**src/rtl/buzz_sequencer_pkg.sv**
```systemverilog
// Shared definitions for the melody sequencer: note codes, FSM states,
// the half-period lookup and the song ROM contents.
package buzz_pkg;

  localparam int SONG_LEN  = 32;
  localparam int NUM_SONGS = 4;
  localparam int ROM_DEPTH = NUM_SONGS * SONG_LEN;
  localparam int ROM_AW    = 7;

  // Note codes are chromatic: code = semitones above C4, plus one.
  localparam logic [4:0] REST     = 5'd0;
  localparam logic [4:0] C4       = 5'd1;
  localparam logic [4:0] CS4      = 5'd2;
  localparam logic [4:0] D4       = 5'd3;
  localparam logic [4:0] DS4      = 5'd4;
  localparam logic [4:0] E4       = 5'd5;
  localparam logic [4:0] F4       = 5'd6;
  localparam logic [4:0] FS4      = 5'd7;
  localparam logic [4:0] G4       = 5'd8;
  localparam logic [4:0] GS4      = 5'd9;
  localparam logic [4:0] A4       = 5'd10;
  localparam logic [4:0] AS4      = 5'd11;
  localparam logic [4:0] B4       = 5'd12;
  localparam logic [4:0] C5       = 5'd13;
  localparam logic [4:0] CS5      = 5'd14;
  localparam logic [4:0] D5       = 5'd15;
  localparam logic [4:0] DS5      = 5'd16;
  localparam logic [4:0] E5       = 5'd17;
  localparam logic [4:0] F5       = 5'd18;
  localparam logic [4:0] FS5      = 5'd19;
  localparam logic [4:0] G5       = 5'd20;
  localparam logic [4:0] GS5      = 5'd21;
  localparam logic [4:0] END_MARK = 5'd31;

  typedef enum logic [2:0] {
    ST_IDLE,
    ST_FETCH,
    ST_LOAD,
    ST_PLAY,
    ST_GAP
  } state_t;

  // Buzzer half-period count at 100 MHz: round(1e8 / (2 f)) - 1; 0 = silent.
  function automatic logic [31:0] half_period(input logic [4:0] code);
    logic [31:0] hp;
    hp = 32'd0;
    case (code)
      C4:  hp = 32'd191112;
      CS4: hp = 32'd180385;
      D4:  hp = 32'd170261;
      DS4: hp = 32'd160705;
      E4:  hp = 32'd151685;
      F4:  hp = 32'd143172;
      FS4: hp = 32'd135136;
      G4:  hp = 32'd127552;
      GS4: hp = 32'd120393;
      A4:  hp = 32'd113635;
      AS4: hp = 32'd107257;
      B4:  hp = 32'd101237;
      C5:  hp = 32'd95555;
      CS5: hp = 32'd90192;
      D5:  hp = 32'd85130;
      DS5: hp = 32'd80352;
      E5:  hp = 32'd75842;
      F5:  hp = 32'd71585;
      FS5: hp = 32'd67568;
      G5:  hp = 32'd63775;
      GS5: hp = 32'd60196;
      default: hp = 32'd0;
    endcase
    return hp;
  endfunction

  // Song table, entry = {note, beats-1}. Unused slots hold the end marker.
  function automatic logic [7:0] rom_entry(input logic [ROM_AW-1:0] addr);
    logic [7:0] e;
    e = {END_MARK, 3'd0};
    case (addr)
      7'd0:  e = {A4, 3'd1};
      7'd32: e = {A4, 3'd0};
      7'd33: e = {REST, 3'd0};
      7'd34: e = {A4, 3'd0};
      7'd64: e = {C4, 3'd0};
      7'd65: e = {E4, 3'd0};
      7'd96: e = {G4, 3'd1};
      7'd97: e = {C5, 3'd2};
      default: e = {END_MARK, 3'd0};
    endcase
    return e;
  endfunction

endpackage

```
**src/rtl/buzz_sequencer_if.sv**
```systemverilog
// Control/status bundle between the user-mode FSM (master) and the
// melody sequencer (slave).
interface buzz_sequencer_if;
  logic        start;
  logic        stop;
  logic        pause;
  logic        loop;
  logic [1:0]  song_sel;
  logic [31:0] frequency;
  logic        modechange;
  logic        busy;
  logic        done;
  logic [4:0]  note_idx;

  modport master (
    output start, stop, pause, loop, song_sel,
    input  frequency, modechange, busy, done, note_idx
  );

  modport slave (
    input  start, stop, pause, loop, song_sel,
    output frequency, modechange, busy, done, note_idx
  );
endinterface

```
**src/rtl/buzz_sequencer_song_rom.sv**
```systemverilog
// Song storage: 4 songs x 32 entries, synchronous read, one cycle latency.
module song_rom
  import buzz_pkg::*;
(
  input  logic              clk,
  input  logic [ROM_AW-1:0] addr,
  output logic [7:0]        data
);
  logic [7:0] mem [ROM_DEPTH];
  logic [7:0] data_d;
  logic [7:0] data_q;

  for (genvar gi = 0; gi < ROM_DEPTH; gi++) begin : g_rom
    assign mem[gi] = rom_entry(ROM_AW'(gi));
  end

  // Address decode feeding the read register.
  always_comb data_d = mem[addr];

  // Registered read port.
  always_ff @(posedge clk) data_q <= data_d;

  assign data = data_q;
endmodule

```
**src/rtl/buzz_sequencer.sv**
```systemverilog
// Melody sequencer: walks a song in the note ROM and drives the buzzer
// half-period, with articulation gaps, pause hold, loop and stop.
module buzz_sequencer
  import buzz_pkg::*;
#(
  parameter int BEAT_CYCLES = 25_000_000,
  parameter int GAP_CYCLES  = 2_500_000
) (
  input logic             clk,
  input logic             reset,
  buzz_sequencer_if.slave bus
);
  localparam logic [24:0] BEAT_LAST = 25'(BEAT_CYCLES - 1);
  localparam logic [24:0] GAP_LAST  = 25'(GAP_CYCLES - 1);
  localparam logic [5:0]  IDX_END   = 6'(SONG_LEN);

  state_t      state_q, state_d;
  logic [1:0]  song_q, song_d;
  logic [5:0]  idx_q, idx_d;   // one extra bit so SONG_LEN itself is visible
  logic [24:0] cyc_q, cyc_d;
  logic [2:0]  beat_q, beat_d;
  logic [31:0] tone_q, tone_d;
  logic [31:0] freq_q, freq_d;
  logic        hold_q, hold_d; // pause as applied on the previous cycle
  logic        mc_q, mc_d;
  logic        done_q, done_d;

  logic [ROM_AW-1:0] rom_addr;
  logic [7:0]        rom_data;
  logic [4:0]        rom_note;
  logic [2:0]        rom_dur;

  assign rom_addr = {song_q, idx_q[4:0]};
  assign rom_note = rom_data[7:3];
  assign rom_dur  = rom_data[2:0];

  song_rom u_rom (
    .clk  (clk),
    .addr (rom_addr),
    .data (rom_data)
  );

  // Next-state, counters and output values. Counters advance only for
  // cycles that were actually sounding/gapping (hold_q low), so a paused
  // note still gets its full beat count of audible cycles.
  always_comb begin
    state_d = state_q;
    song_d  = song_q;
    idx_d   = idx_q;
    cyc_d   = cyc_q;
    beat_d  = beat_q;
    tone_d  = tone_q;
    freq_d  = freq_q;
    hold_d  = hold_q;
    mc_d    = 1'b0;
    done_d  = 1'b0;

    if (state_q != ST_IDLE && bus.stop) begin
      state_d = ST_IDLE;
      freq_d  = 32'd0;
      mc_d    = 1'b1;
      hold_d  = 1'b0;
      cyc_d   = 25'd0;
      beat_d  = 3'd0;
    end else begin
      case (state_q)
        ST_IDLE: begin
          if (bus.start) begin
            state_d = ST_FETCH;
            song_d  = bus.song_sel;
            idx_d   = 6'd0;
          end
        end
        ST_FETCH: state_d = ST_LOAD;
        ST_LOAD: begin
          if (rom_note == END_MARK || idx_q == IDX_END) begin
            if (bus.loop) begin
              idx_d   = 6'd0;
              state_d = ST_FETCH;
            end else begin
              state_d = ST_IDLE;
              done_d  = 1'b1;
            end
          end else begin
            state_d = ST_PLAY;
            tone_d  = half_period(rom_note);
            freq_d  = bus.pause ? 32'd0 : half_period(rom_note);
            hold_d  = bus.pause;
            mc_d    = 1'b1;
            cyc_d   = 25'd0;
            beat_d  = rom_dur;
          end
        end
        ST_PLAY: begin
          hold_d = bus.pause;
          freq_d = bus.pause ? 32'd0 : tone_q;
          mc_d   = (bus.pause != hold_q);
          if (!hold_q) begin
            if (cyc_q == BEAT_LAST) begin
              cyc_d = 25'd0;
              if (beat_q == 3'd0) begin
                state_d = ST_GAP;
                freq_d  = 32'd0;
                mc_d    = 1'b1;
              end else begin
                beat_d = beat_q - 3'd1;
              end
            end else begin
              cyc_d = cyc_q + 25'd1;
            end
          end
        end
        ST_GAP: begin
          hold_d = bus.pause;
          freq_d = 32'd0;
          mc_d   = (bus.pause != hold_q);
          if (!hold_q) begin
            if (cyc_q == GAP_LAST) begin
              cyc_d   = 25'd0;
              state_d = ST_FETCH;
              idx_d   = idx_q + 6'd1;
              hold_d  = 1'b0;
              mc_d    = 1'b0;
            end else begin
              cyc_d = cyc_q + 25'd1;
            end
          end
        end
        default: state_d = ST_IDLE;
      endcase
    end
  end

  // State and output registers, cleared by the asynchronous reset.
  always_ff @(posedge clk or negedge reset) begin
    if (!reset) begin
      state_q <= ST_IDLE;
      song_q  <= 2'd0;
      idx_q   <= 6'd0;
      cyc_q   <= 25'd0;
      beat_q  <= 3'd0;
      tone_q  <= 32'd0;
      freq_q  <= 32'd0;
      hold_q  <= 1'b0;
      mc_q    <= 1'b0;
      done_q  <= 1'b0;
    end else begin
      state_q <= state_d;
      song_q  <= song_d;
      idx_q   <= idx_d;
      cyc_q   <= cyc_d;
      beat_q  <= beat_d;
      tone_q  <= tone_d;
      freq_q  <= freq_d;
      hold_q  <= hold_d;
      mc_q    <= mc_d;
      done_q  <= done_d;
    end
  end

  assign bus.frequency  = freq_q;
  assign bus.modechange = mc_q;
  assign bus.busy       = (state_q != ST_IDLE);
  assign bus.done       = done_q;
  assign bus.note_idx   = idx_q[4:0];
endmodule

```
**src/flat_wrapper.sv**
```systemverilog
// flat-port wrapper written by rule: the top's interface ports become plain ports
module buzz_sequencer_flat import buzz_pkg::*;
#(
  parameter int BEAT_CYCLES = 25_000_000,
  parameter int GAP_CYCLES  = 2_500_000
)
  (clk, reset, bus_start, bus_stop, bus_pause, bus_loop, bus_song_sel, bus_frequency, bus_modechange, bus_busy, bus_done, bus_note_idx);
  buzz_sequencer_if bus_i ();
  input logic clk;
  input logic reset;
  input wire logic [$bits(bus_i.start)-1:0] bus_start;
  input wire logic [$bits(bus_i.stop)-1:0] bus_stop;
  input wire logic [$bits(bus_i.pause)-1:0] bus_pause;
  input wire logic [$bits(bus_i.loop)-1:0] bus_loop;
  input wire logic [$bits(bus_i.song_sel)-1:0] bus_song_sel;
  output wire logic [$bits(bus_i.frequency)-1:0] bus_frequency;
  output wire logic [$bits(bus_i.modechange)-1:0] bus_modechange;
  output wire logic [$bits(bus_i.busy)-1:0] bus_busy;
  output wire logic [$bits(bus_i.done)-1:0] bus_done;
  output wire logic [$bits(bus_i.note_idx)-1:0] bus_note_idx;
  assign bus_i.start = bus_start;
  assign bus_i.stop = bus_stop;
  assign bus_i.pause = bus_pause;
  assign bus_i.loop = bus_loop;
  assign bus_i.song_sel = bus_song_sel;
  assign bus_frequency = bus_i.frequency;
  assign bus_modechange = bus_i.modechange;
  assign bus_busy = bus_i.busy;
  assign bus_done = bus_i.done;
  assign bus_note_idx = bus_i.note_idx;
  buzz_sequencer #(.BEAT_CYCLES(BEAT_CYCLES), .GAP_CYCLES(GAP_CYCLES)) u_core (.clk(clk), .reset(reset), .bus(bus_i));
endmodule
```
**config.mk**
```make
export PLATFORM = asap7
export DESIGN_NAME = buzz_sequencer_flat
export DESIGN_NICKNAME = d
export VERILOG_FILES = /design/src/rtl/buzz_sequencer_pkg.sv /design/src/rtl/buzz_sequencer_if.sv /design/src/rtl/buzz_sequencer_song_rom.sv /design/src/rtl/buzz_sequencer.sv /design/src/flat_wrapper.sv
export SDC_FILE = /design/constraint.sdc
export NUM_CORES = 1
export LEC_CHECK = 0
export BUFFER_PORTS_ARGS = -buffer_cell BUFx2_ASAP7_75t_R
export CORE_ASPECT_RATIO = 1.5
export CORE_UTILIZATION = 40
export CORNER = TC
export CTS_CLUSTER_SIZE = 10
export DETAILED_ROUTE_END_ITERATION = 6
export SYNTH_ARGS = -nofsm -noshare
export SYNTH_HDL_FRONTEND = slang
export SYNTH_HIERARCHICAL = 1
export SYNTH_MINIMUM_KEEP_SIZE = 0
export SYNTH_SLANG_ARGS = --single-unit
export TNS_END_PERCENT = 30
```
**constraint.sdc**
```tcl
# times in ps, capacitances in fF
create_clock -name clk -period 720 [get_ports clk]
set_clock_uncertainty 5 [all_clocks]
set_input_delay 72 -clock clk [delete_from_list [all_inputs] [get_ports clk]]
set_output_delay 72 -clock clk [all_outputs]
set_load 1 [all_outputs]
```
# Word-level counts from Yosys, hierarchy flattened
# Memory sizes are Yosys's and may differ from the RTL's. A register that Yosys moved wholly into a read port is not among the register bits.
# Cells that the tools add are included.
# op_classes
add_sub_neg	3
n_eq_ne	22
mux	54
bitwise_logic	3
reduce_logical	16
# op_table
operator	n
$mux W32	7
$mux W25	6
$pmux W32 S3	1
$pmux W25 S3	1
$mux W3	12
$mux W6	5
$add A25 B1 Y25 const B	1
$eq A25 B22 Y1 const B	1
$eq A25 B25 Y1 const B	1
$pmux W6 S3	1
$mux W1	16
$pmux W3 S5	1
$ne A3 B1 Y1 const B	3
$ne A3 B2 Y1 const B	3
$reduce_bool A3 Y1	3
$not A7 Y8	1
$reduce_and A7 Y1	1
$add A6 B1 Y6 const B	1
$eq A3 B2 Y1 const B	2
$eq A6 B6 Y1 const B	1
$logic_not A3 Y1	2
$ne A2 B2 Y1 const B	3
$ne A3 B3 Y1 const B	2
$pmux W1 S3	2
other kinds (18)	21
# word_totals
register_bits	106
romBits	2176
output_inout_bits	40
mem_count	3
# mem_list
memory	depth	word_bits	read_ports	rd_clocked_by_memory_dff	write_ports	line_no	rtl
(no name shown)	128	8	1	1	0	buzz_sequencer_song_rom.sv:18	always_comb data_d = mem[addr];
(no name shown)	32	18	1	1	0	buzz_sequencer_pkg.sv:47	case (code)
(no name shown)	32	18	1	0	0	buzz_sequencer_pkg.sv:47	

# Longest topological paths before layout
# Gate-level depths: netlist (run 1).
# depth
ltp_word	6
depth_mapped	11
depth_no_buf	8

# Cells and area by module
# The synthesis (run 1) kept the hierarchy.
# modules_own_cells
mod	n_inst	cells_per_inst	area_per_inst_um2	seq_area_each_um2
buzz_sequencer	1	572	74.810	29.568
song_rom	1	40	4.753	2.041

# Worst setup path before layout (run 1)
# Ideal clock, no wire load.
# synth_path
path_type	reg2reg
start	register u_core.cyc_q[1]
end	register u_core.cyc_q[23]
setup_time_ps	18.5
arrival_time_ps	374.6
slack_ps	321.8
path_stages_with_launch	8
path_cell_list	DFFASRHQNx1 > OR5x2 > OR2x2 > OR4x1 > OR4x1 > OR5x1 > XOR2x2 > AND2x4
# synth_via
elab_chain_cells	5
# synth_rtl
element	line_no	rtl
start, declared	buzz_sequencer.sv:20	logic [24:0] cyc_q, cyc_d;
start signal, assigned	buzz_sequencer.sv:151	cyc_q <= cyc_d;
$add A25 B1 Y25, or another cell as far along	buzz_sequencer.sv:109, buzz_sequencer.sv:125	
$mux W25, on equally long branches	buzz_sequencer.sv:118, buzz_sequencer.sv:99	
$mux W25, on equally long branches	buzz_sequencer.sv:117, buzz_sequencer.sv:98	
$pmux W25 S3 (*)	buzz_sequencer.sv:66	case (state_q)
$mux W25 (*)	buzz_sequencer.sv:58	if (state_q != ST_IDLE && bus.stop) begin
# Every way passes the cells marked *; elsewhere a longest branch is shown, timed or not. The select of a mux whose other input is x is not followed.
# A chain may end at the register's enable or synchronous reset.

# Worst setup path after layout (run 1)
# layout_path
start	register u_core.u_rom.data_q[5], in the netlist u_core/u_rom/data[5]
end	register u_core.cyc_q[18]
# layout_via
elab_chain_cells	4
# layout_rtl
element	line_no	rtl
start, declared	buzz_sequencer_song_rom.sv:11	logic [7:0] data_q;
$eq A5 B5 Y1	buzz_sequencer.sv:76	if (rom_note == END_MARK || idx_q == IDX_END) begin
$logic_or A1 B1 Y1	buzz_sequencer.sv:76	
$ne A3 B2 Y1 (no source line)	--	
$reduce_and A4 Y1 (no source line)	--	
# No other way between the ends.

==> out/metrics.yaml, run 1 <==
cts_hold_buf: 0
wl_per_cell_um: 2.06
rsz0062_at_grt: "no"
drtIter0Drc: 122
cts_tree: "built"
critPathCaptureType: "register"
yosysWarnings: 70
finalMaxSlewViolations: 0
cts_sinks: 85
ys_seq_elements: 85
vias_per_cell: 6.86
initial_utilization_pct: 40.9
clkLatencyLatePin_ps: 68
worst_pin_slew_ps: 315
fmax_mhz: 2040
final_hold_viol_count: 0
num_vias: 5620
critPathMaxStageDelay_ps: 94
ff_latch_area_um2: 31.6
cp.arrival_ps: 536
drive_gt1_share_pct: 24.1
crit_chain: "INVx1, AND3x1, AO32x1, AO221x1, OR2x2, OR3x1, AND3x2"
num_rows: 63
synth-seq-area-share_pct: 39.7
cp_max_fo: 25
cp_slowest_cell: "OR3x1"
netlist_instances: 612
timing.final.crit_period_ps: 490
cts_buffers: 9
drc: 0
maxCapViolations: 0
die-area_um2: 260
tns_ps: 0
cts_buffer_depth: 2
die_h_um: 19.3
overflow: 0
synth_area_leaders: "DFFASRHQNx1, BUFx2, INVx1, AND3x1, AO21x1"
clk_pin_slew_worst_paths_ps: 28
syn_to_final_growth_pct: 10.1
powerDensity_mw_per_mm2: 8290
grt_start_max_net_pins: 79
leakagePower_uw: 0.0593
cts-root-buf: "BUFx4"
cp_data_required_time_ps: 766
grt_pass1_vias: 5336
ant_nets: 0
startpoint: "u_core/u_rom/data[5]$_DFF_P_"
die_x_um: 13.5
dpl.hpwl_um: 1240
synth_largest_area_cell: "DFFASRHQNx1"
critPathTopFamily: "simple AND/OR/NAND/NOR gates"
hold_class: "in -> reg"
grt_usage_pct: 8.14
ioPinCount: 48
first_pass_iters: 4
final_cells: 819
syn_area_per_cell_um2: 0.130
yosysTopAreaCellShare_pct: 37.2
hold_start: "bus_loop"
synthArstFlopShare_pct: 91.8
min_period_over_period_pct: 68.1
wl_um: 1690
layout_common_cells: "INVx1, DFFASRHQNx1, TIEHIx1, AND3x1, AO21x1"
ff2ff_setup_slack_ps: 230
placed_cells: 803
io_buffers: 33
ctsResizeCount: 0
slew_headroom_pct: 1.66
synth_area_um2: 79.6
grt_pass1_wl_um: 2690
post-cts-setup-buffers: 0
path_class: "reg -> reg"
num_antenna_cells: 0
synth.distinct_cells: 41
cts.htree.levels: 3
core_um2: 195
fill_cells: 1032
multiInputGateArea_um2: 39.6
path_buf_inv: 1
crit_path_start_kind: "register"
finalNetCount: 696
finalSetupViolCount: 0
place_congestion: 0.543
vdd_ir_drop_max_v: 0.00204
status: "completed"
layout_commonest_cell: "INVx1"
synth_flop_cell: "DFFASRHQNx1"
r2r-start: "u_core/u_rom/data[5]$_DFF_P_"
sequential cells by signal (all words and copies together) (netlist names):
signal                 count
u_core/u_rom/data          7
u_core/song_q              2
u_core/beat_q              3
u_core/cyc_q              25
u_core/bus.done            1
u_core/tone_q             18
u_core/hold_q              1
u_core/state_q             3
u_core/bus.modechange      1
u_core/idx_q               6
u_core/bus.frequency      18
worst register-to-register path, delay by kind of cell (launching register included):
family	cells	stage delay, ps
AOI/OAI and AO/OA	2	80
DFF	1	52
and+or+nand+nor	4	250
buffers and inverters	1	88
path summary, 6_finish.rpt:
path | cells after the start | endpoint
min reg2reg | 1 | u_core/idx_q[4]$_DFFE_PN0P_
min | 2 | u_core/bus.done$_DFF_PN0_
max reg2reg | 7 | u_core/cyc_q[18]$_DFFE_PN0P_
max | 7 | u_core/cyc_q[18]$_DFFE_PN0P_
max in group asynchronous | 2 | u_core/idx_q[5]$_DFFE_PN0P_
min in group asynchronous | 2 | u_core/tone_q[5]$_DFFE_PN0P_
routing by layer:
layer	vias to the layer above	global-route usage, %	wire length, um
M1	2155	-	-
M2	3175	15.1	547
M3	239	19.5	1000
M4	51	1.84	80
M5	0	2.65	56
M6	0	0	0
M7	-	0	0
area by class of cell:
type                    count  area share, %
clock buffers              11           1.51
clock inverters             5           1.17
inverters                  84           4.20
multi-input cells         380           45.2
flip-flops and latches     85           36.1
well taps                 126           4.20
tie cells                  93           4.64
repair buffers             35           2.95
cells in the mapped netlist, drive strengths merged, types with 5 or more instances:
| cell | number |
|---|---|
| INV | 84 |
| DFFASRHQN | 78 |
| BUF | 60 |
| AND3 | 43 |
| AO21 | 38 |
| NAND2 | 35 |
| OR3 | 31 |
| AND2 | 27 |
| OA21 | 27 |
| NOR2 | 22 |
| OAI21 | 20 |
| OR2 | 19 |
| OR4 | 17 |
| AND4 | 14 |
| AO222 | 14 |
| AO32 | 10 |
| OR5 | 9 |
| OA211 | 8 |
| AOI21 | 7 |
| DFFHQN | 7 |
| XNOR2 | 7 |
| XOR2 | 7 |
| AO22 | 6 |
| OAI22 | 5 |
kinds of logic (layout without fill, tap and decap cells):
logic type / count (synthesis) / in the layout / share of synthesized area [%]
simple gates: 223 / 223 / 26.1
fa+ha+maj: 1 / 1 / 0.165
flops: 85 / 85 / 39.7
other cells: 3 / 93 / 0.165
compound gates: 142 / 142 / 20.7
xor+xnor: 14 / 14 / 2.88
buf+inv: 144 / 135 / 10.3
where the power goes:
group | internal, uW | switching [uW]
logic | 190 | 238
clock network | 39.5 | 55.9
registers | 173 | 29.2
total | 403 | 323
stage by stage:
stage	setup WS, ps	cell area (um2)	hold WS [ps]	total power (uW)	utilization [%]
final	230	87.6	7.45	726	45.0
after global routing	217	87.6	1.88	756	45.0
after CTS	234	87.6	5.24	729	45.0
after detailed placement	235	85.2	57.0	634	43.8
after global placement	242	85.2	55.8	630	43.8
after floorplan	322	83.5	45.8	592	-
No activity file was read; power rests on OpenSTA's default activity.
==> inputs of run 2 (changes only) <==
--- a/config.mk
+++ b/config.mk
@@ -5,6 +5,7 @@
 export SDC_FILE = /design/constraint.sdc
 export NUM_CORES = 1
 export LEC_CHECK = 0
+export ABC_AREA = 1
 export BUFFER_PORTS_ARGS = -buffer_cell BUFx2_ASAP7_75t_R
 export CORE_ASPECT_RATIO = 1.5
 export CORE_UTILIZATION = 40
==> constraint.sdc (replaced) <==
# times in ps, capacitances in fF
create_clock -name clk -period 410 [get_ports clk]
set_clock_uncertainty 5 [all_clocks]
set_input_delay 41 -clock clk [delete_from_list [all_inputs] [get_ports clk]]
set_output_delay 41 -clock clk [all_outputs]
set_load 1 [all_outputs]
==> run 2 against run 1 <==
Against the previous run:
- sequential power is 62% higher
- worst setup slack worse by 200 ps
- design area is 25% higher
==> out/metrics.yaml, run 2 <==
worst_pin_slew_ps: 171  # -144 ps
layout_commonest_cell: "NAND2x1"
post-cts-setup-buffers: 0  # unchanged
die_h_um: 21.3  # +10%
critPathMaxStageDelay_ps: 76  # -17 ps
crit_chain: "INVx2, AND3x1, NOR2x2, AND3x1, NOR2x2, NAND3x1, OAI21x1"
dr_wl_m3_um: 1160  # +15%
die_x_um: 14.8  # +9.9%
wl_per_cell_um: 1.85  # -10%
cp.arrival_ps: 419  # -117 ps
fin_area_um2: 110  # +25%
netlist_instances: 806  # +32%
crit_path_start_kind: "register"
synth.most_common_cell: "NAND2x1"
ys_seq_elements: 85  # unchanged
placed_area_um2: 107  # +26%
largest_register_ffs: 25  # unchanged
status: "completed"
leakagePower_uw: 0.0768  # +29%
vdd_ir_drop_max_v: 0.00334  # +64%
path_buf_inv: 1  # unchanged
critPathCaptureType: "register"
clkLatencyLatePin_ps: 69  # about the same
synth.distinct_cells: 39  # -4.9%
drc: 0  # unchanged
initial_utilization_pct: 40.4  # -0.49 points
dpl.hpwl_um: 1560  # +26%
vias_per_cell: 6.25  # -9.0%
cp_slowest_cell: "DFFASRHQNx1"
place_congestion: 0.551  # +1.5%
grt_start_max_net_pins: 59  # -25%
m2_length_um: 667  # +22%
top_register: "u_core/cyc_q"
drive_gt1_share_pct: 16.4  # -7.7 points
cts_buffers: 9  # unchanged
p_total_uw: 1360  # +88%
hold_class: "in -> reg"
first_pass_iters: 4  # unchanged
die-area_um2: 316  # +21%
syn_to_final_growth_pct: 10.7
path_class: "reg -> reg"
grt_pass1_vias: 6420  # +20%
cts_buffer_depth: 2  # unchanged
synth_area_um2: 99.0  # +24%
core_um2: 245  # +26%
min_period_over_period_pct: 91.7  # +24 points
yosysTopAreaCellShare_pct: 29.9  # -7.3 points
io_buffers: 33  # unchanged
syn_area_per_cell_um2: 0.123  # -5.5%
yosysWarnings: 70  # unchanged
cp_max_fo: 13  # -48%
ff_latch_area_um2: 31.6  # unchanged
powerDensity_mw_per_mm2: 12400  # +50%
finalMaxSlewViolations: 0  # unchanged
cts_hold_buf: 7  # +7
num_vias: 6627  # +18%
overflow: 0  # unchanged
ioPinCount: 48  # unchanged
finalNetCount: 922  # +32%
wl_um: 1960  # +16%
grt_pass1_wl_um: 3160  # +18%
synth-seq-area-share_pct: 31.9  # -7.8 points
cts-root-buf: "BUFx4"
cts_tree: "built"
cts_sinks: 85  # unchanged
num_rows: 71  # +13%
ctsResizeCount: 0  # unchanged
clk_pin_slew_worst_paths_ps: 31  # +3 ps
drtIter0Drc: 119  # -2.5%
final_cells: 1061  # +30%
fill_cells: 1379  # +34%
synth_top_cells_by_count: "NAND2x1, INVx1, NOR2x1"
fmax_mhz: 2660  # +30%
finish.utilization_pct: 44.7  # -0.29 points
cts.htree.levels: 3  # unchanged
wl_m4_um: 82  # +2.5%
final_hold_viol_count: 0  # unchanged
synth_area_leaders: "DFFASRHQNx1, NAND2x1, OAI21x1, NOR2x1, INVx1"
tns_ps: 0  # unchanged
cp_data_required_time_ps: 453  # -313 ps
layout_common_cells: "NAND2x1, INVx1, NOR2x1, OAI21x1"
multiInputGateArea_um2: 57.2  # +44%
placed_cells: 1037  # +29%
rsz0062_at_grt: "no"
num_antenna_cells: 0  # unchanged
grt_usage_pct: 7.79  # -0.35 points
synth_largest_area_cell: "DFFASRHQNx1"
maxCapViolations: 0  # unchanged
synthArstFlopShare_pct: 91.8  # unchanged
critPathTopFamily: "simple AND/OR/NAND/NOR gates"
finalSetupViolCount: 0  # unchanged
synth_flop_cell: "DFFASRHQNx1"
timing.final.crit_period_ps: 376  # -114 ps
slew_headroom_pct: 46.6  # +45 points
ant_nets: 0  # unchanged
-- run 2: metal layers --
layer | global-route usage, % | share of wire (%)
M3 | 19.1 | 59
M2 | 14.4 | 34
M5 | 2.26 | 2.6
M7 | 0 | 0
M6 | 0 | 0
M4 | 1.43 | 4.2
-- run 2: worst register-to-register path, delay by kind of cell, from the launching register on --
family / cells / stage delay [ps]
compound gates: 1 / 33
simple gates: 5 / 222
buf+inv: 1 / 21
flops: 1 / 76
-- run 2: cells by family after synthesis --
family | after synthesis | share of synthesized area [%]
other | 3 | 0.132
flip-flops | 85 | 31.9
AO/OA/AOI/OAI | 186 | 21.2
AND/OR/NAND/NOR | 332 | 33.2
buffers and inverters | 179 | 10.2
XOR/XNOR | 21 | 3.42
-- run 2: layout make-up --
class / instances / area share (%)
clock buffers: 10 / 0.997
clock inverters: 6 / 0.785
inverters: 125 / 5.07
multi-input cells: 539 / 52.2
flip-flops and latches: 85 / 28.8
well taps: 142 / 3.78
tie cells: 93 / 3.71
repair buffers: 61 / 4.64
-- run 2: path summary, 6_finish.rpt --
| path | start | endpoint | slack, ps | cells after the start |
|---|---|---|---|---|
| min | bus_pause | u_core/hold_q$_DFFE_PN0P_ | 7 | 3 |
| min in group asynchronous | reset | u_core/idx_q[1]$_DFFE_PN0P_ | 15 | 4 |
| max reg2reg | u_core/state_q[1]$_DFFE_PN0P_ | u_core/bus.frequency[5]$_DFFE_PN0P_ | 34 | 7 |
| min reg2reg | u_core/tone_q[12]$_DFFE_PN0P_ | u_core/bus.frequency[12]$_DFFE_PN0P_ | 62 | 3 |
| max in group asynchronous | reset | u_core/tone_q[4]$_DFFE_PN0P_ | 337 | 4 |
| max | u_core/state_q[1]$_DFFE_PN0P_ | u_core/bus.frequency[5]$_DFFE_PN0P_ | 34 | 7 |
-- run 2: metrics by stage --
step	hold WS [ps]	setup WS (ps)
2_1_floorplan	14.8	72.6
4_1_cts	1.40	32.7
5_1_grt	5.04	14.0
6_report	7.41	34.2
3_3_place_gp	54.0	38.6
3_5_place_dp	54.2	35.8
-- run 2: report_power, final --
group / total [uW] / internal [uW] / switching (uW) / leakage, uW
logic: 875 / 309 / 567 / 0.0611
clock network: 158 / 57.8 / 100 / 0.00215
registers: 329 / 289 / 39.8 / 0.0135
==> inputs of run 3 (changes only) <==
--- a/config.mk
+++ b/config.mk
@@ -7,7 +7,6 @@
 export LEC_CHECK = 0
 export ABC_AREA = 1
 export BUFFER_PORTS_ARGS = -buffer_cell BUFx2_ASAP7_75t_R
-export CORE_ASPECT_RATIO = 1.5
 export CORE_UTILIZATION = 40
 export CORNER = TC
 export CTS_CLUSTER_SIZE = 10
==> run 3 against run 2 <==
Against the previous run:
- design area down 0.49%
- highest routed layer unchanged
- critical path depth increased by 2
- sequential share of layout area increased by 0.14 points
- clock power up 4%
- worst hold slack lost 2.2 ps
- critical path type unchanged
- critical endpoint is now u_core/cyc_q[24]$_DFFE_PN0P_
- register-to-register slack worse by 10 ps
- count of clock-buffer cells in the layout shrank 1
- final cell count fell by 2.9%
- die area down 0.41%
- worst setup slack got worse by 10 ps
- flip-flop and latch count unchanged
==> out/metrics.yaml, run 3 (synthesis results as in run 2) <==
status: "completed"
ant_nets: 0  # unchanged
grt_pass1_wl_um: 2970  # -6.1%
io_buffers: 33  # unchanged
rsz0062_at_grt: "no"
wl_per_cell_um: 1.73  # -6.5%
path_class: "reg -> reg"
overflow: 0  # unchanged
tns_ps: 0  # unchanged
fmax_mhz: 2590  # -2.7%
slew_headroom_pct: 45.5  # -1.1 points
multiInputGateArea_um2: 57.2  # unchanged
p_total_uw: 1340  # -1.4%
fill_cells: 1307  # -5.2%
drc: 0  # unchanged
leakagePower_uw: 0.0762  # -0.72%
finalSetupViolCount: 0  # unchanged
clk_pin_slew_worst_paths_ps: 34  # +3 ps
ioPinCount: 48  # unchanged
maxCapViolations: 0  # unchanged
die_h_um: 17.7  # -17%
top_register: "u_core/cyc_q"
grt_pass1_vias: 6065  # -5.5%
worst_pin_slew_ps: 174  # +3.43 ps
num_vias: 6617  # -0.15%
fin_area_um2: 109  # -0.49%
grt_usage_pct: 7.06  # -0.73 points
powerDensity_mw_per_mm2: 12300  # -0.88%
die_x_um: 17.7  # +19%
layout_commonest_cell: "NAND2x1"
core_um2: 241  # -1.8%
cts_buffer_depth: 2  # unchanged
timing.final.crit_period_ps: 386  # +10.5 ps
first_pass_iters: 3  # -1
cp_max_fo: 43  # +30
placed_area_um2: 106  # -1.1%
finalNetCount: 919  # -0.33%
crit_path_start_kind: "register"
cts.htree.levels: 3  # unchanged
ctsResizeCount: 0  # unchanged
cts-root-buf: "BUFx4"
crit_chain: "AND3x4, NOR2x2, INVx1, AND3x1, NOR2x2, NAND2x2, BUFx6f, NAND2x1, OAI21x1"
worst_path_most_repeated_cell: "NOR2x2"
cts_buffers: 9  # unchanged
drive_gt1_share_pct: 16.2  # -0.27 points
initial_utilization_pct: 41.1  # +0.73 points
critPathMaxStageDelay_ps: 86  # +9 ps
grt_start_max_net_pins: 57  # -3.4%
m2_length_um: 797  # +19%
dpl.hpwl_um: 1390  # -11%
hold_class: "in -> async"
min_period_over_period_pct: 94.2  # +2.6 points
dr_wl_m3_um: 843  # -27%
ff_latch_area_um2: 31.6  # unchanged
syn_to_final_growth_pct: 10.2
wl_um: 1780  # -9.2%
final_hold_viol_count: 0  # unchanged
cp.arrival_ps: 430  # +12 ps
cts_sinks: 85  # unchanged
critPathCaptureType: "register"
post-cts-setup-buffers: 0  # unchanged
layout_common_cells: "NAND2x1, INVx1, NOR2x1, OAI21x1"
num_rows: 57  # -20%
wl_m4_um: 104  # +27%
largest_register_ffs: 25  # unchanged
cp_slowest_cell: "DFFASRHQNx1"
cp_data_required_time_ps: 454  # about the same
place_congestion: 0.560  # +1.7%
drtIter0Drc: 122  # +2.5%
hold_ws_ps: 5.20  # -2.20 ps
cts_tree: "built"
finalMaxSlewViolations: 0  # unchanged
num_antenna_cells: 0  # unchanged
die-area_um2: 315  # -0.41%
vias_per_cell: 6.42  # +2.9%
vdd_ir_drop_max_v: 0.00491  # +47%
clkLatencyLatePin_ps: 70  # about the same
cts_hold_buf: 7  # unchanged
-- run 3: routing by layer --
layer / GRT usage [%] / vias to the layer above / share of wire (%)
M7: 0 / - / 0
M1: - / 2648 / -
M5: 1.54 / 0 / 1.8
M4: 1.39 / 31 / 5.8
M3: 13.0 / 244 / 47
M6: 0 / 0 / 0
M2: 18.6 / 3694 / 45
-- run 3: cell type report --
| type | instances | area share [%] |
|---|---|---|
| Multi-Input combinational cell | 539 | 52.5 |
| Inverter | 125 | 5.09 |
| Tie cell | 93 | 3.73 |
| Clock inverter | 7 | 1.55 |
| Tap cell | 114 | 3.05 |
| Clock buffer | 9 | 0.842 |
| Sequential cell | 85 | 29.0 |
| Timing Repair Buffer | 58 | 4.32 |
-- run 3: final timing paths --
path,start,to,slack [ps],cells after the start
worst min-delay path,reset,u_core/idx_q[3]$_DFFE_PN0P_,5,4
max in group asynchronous,reset,u_core/tone_q[1]$_DFFE_PN0P_,335,4
worst max-delay path,u_core/state_q[2]$_DFFE_PN0P_,u_core/cyc_q[24]$_DFFE_PN0P_,24,9
worst min register to register,u_core/bus.frequency[3]$_DFFE_PN0P_,u_core/bus.frequency[3]$_DFFE_PN0P_,65,3
min in group clk,bus_loop,u_core/bus.done$_DFF_PN0_,7,4
worst max register to register,u_core/state_q[2]$_DFFE_PN0P_,u_core/cyc_q[24]$_DFFE_PN0P_,24,9
-- run 3: through the flow --
step / setup WS, ps / cells / utilization, %
detailed placement: 39.3 / 1006 / 43.9
floorplan: 72.6 / 896 / -
global placement: 42.8 / 1006 / 43.9
CTS: 34.4 / 1029 / 45.2
finish: 23.7 / 1030 / 45.3
global route: 11.3 / 1030 / 45.3
-- run 3: report_power, final --
part	switching (uW)	internal, uW
sequential	40.0	288
combinational	553	298
clock	109	54.2
-- run 3: worst max-delay path, delay by kind of cell (launching register included) --
kind,cells,cell delay (ps)
buffers and inverters,2,65
and+or+nand+nor,6,174
AOI/OAI and AO/OA,1,11
DFF,1,86
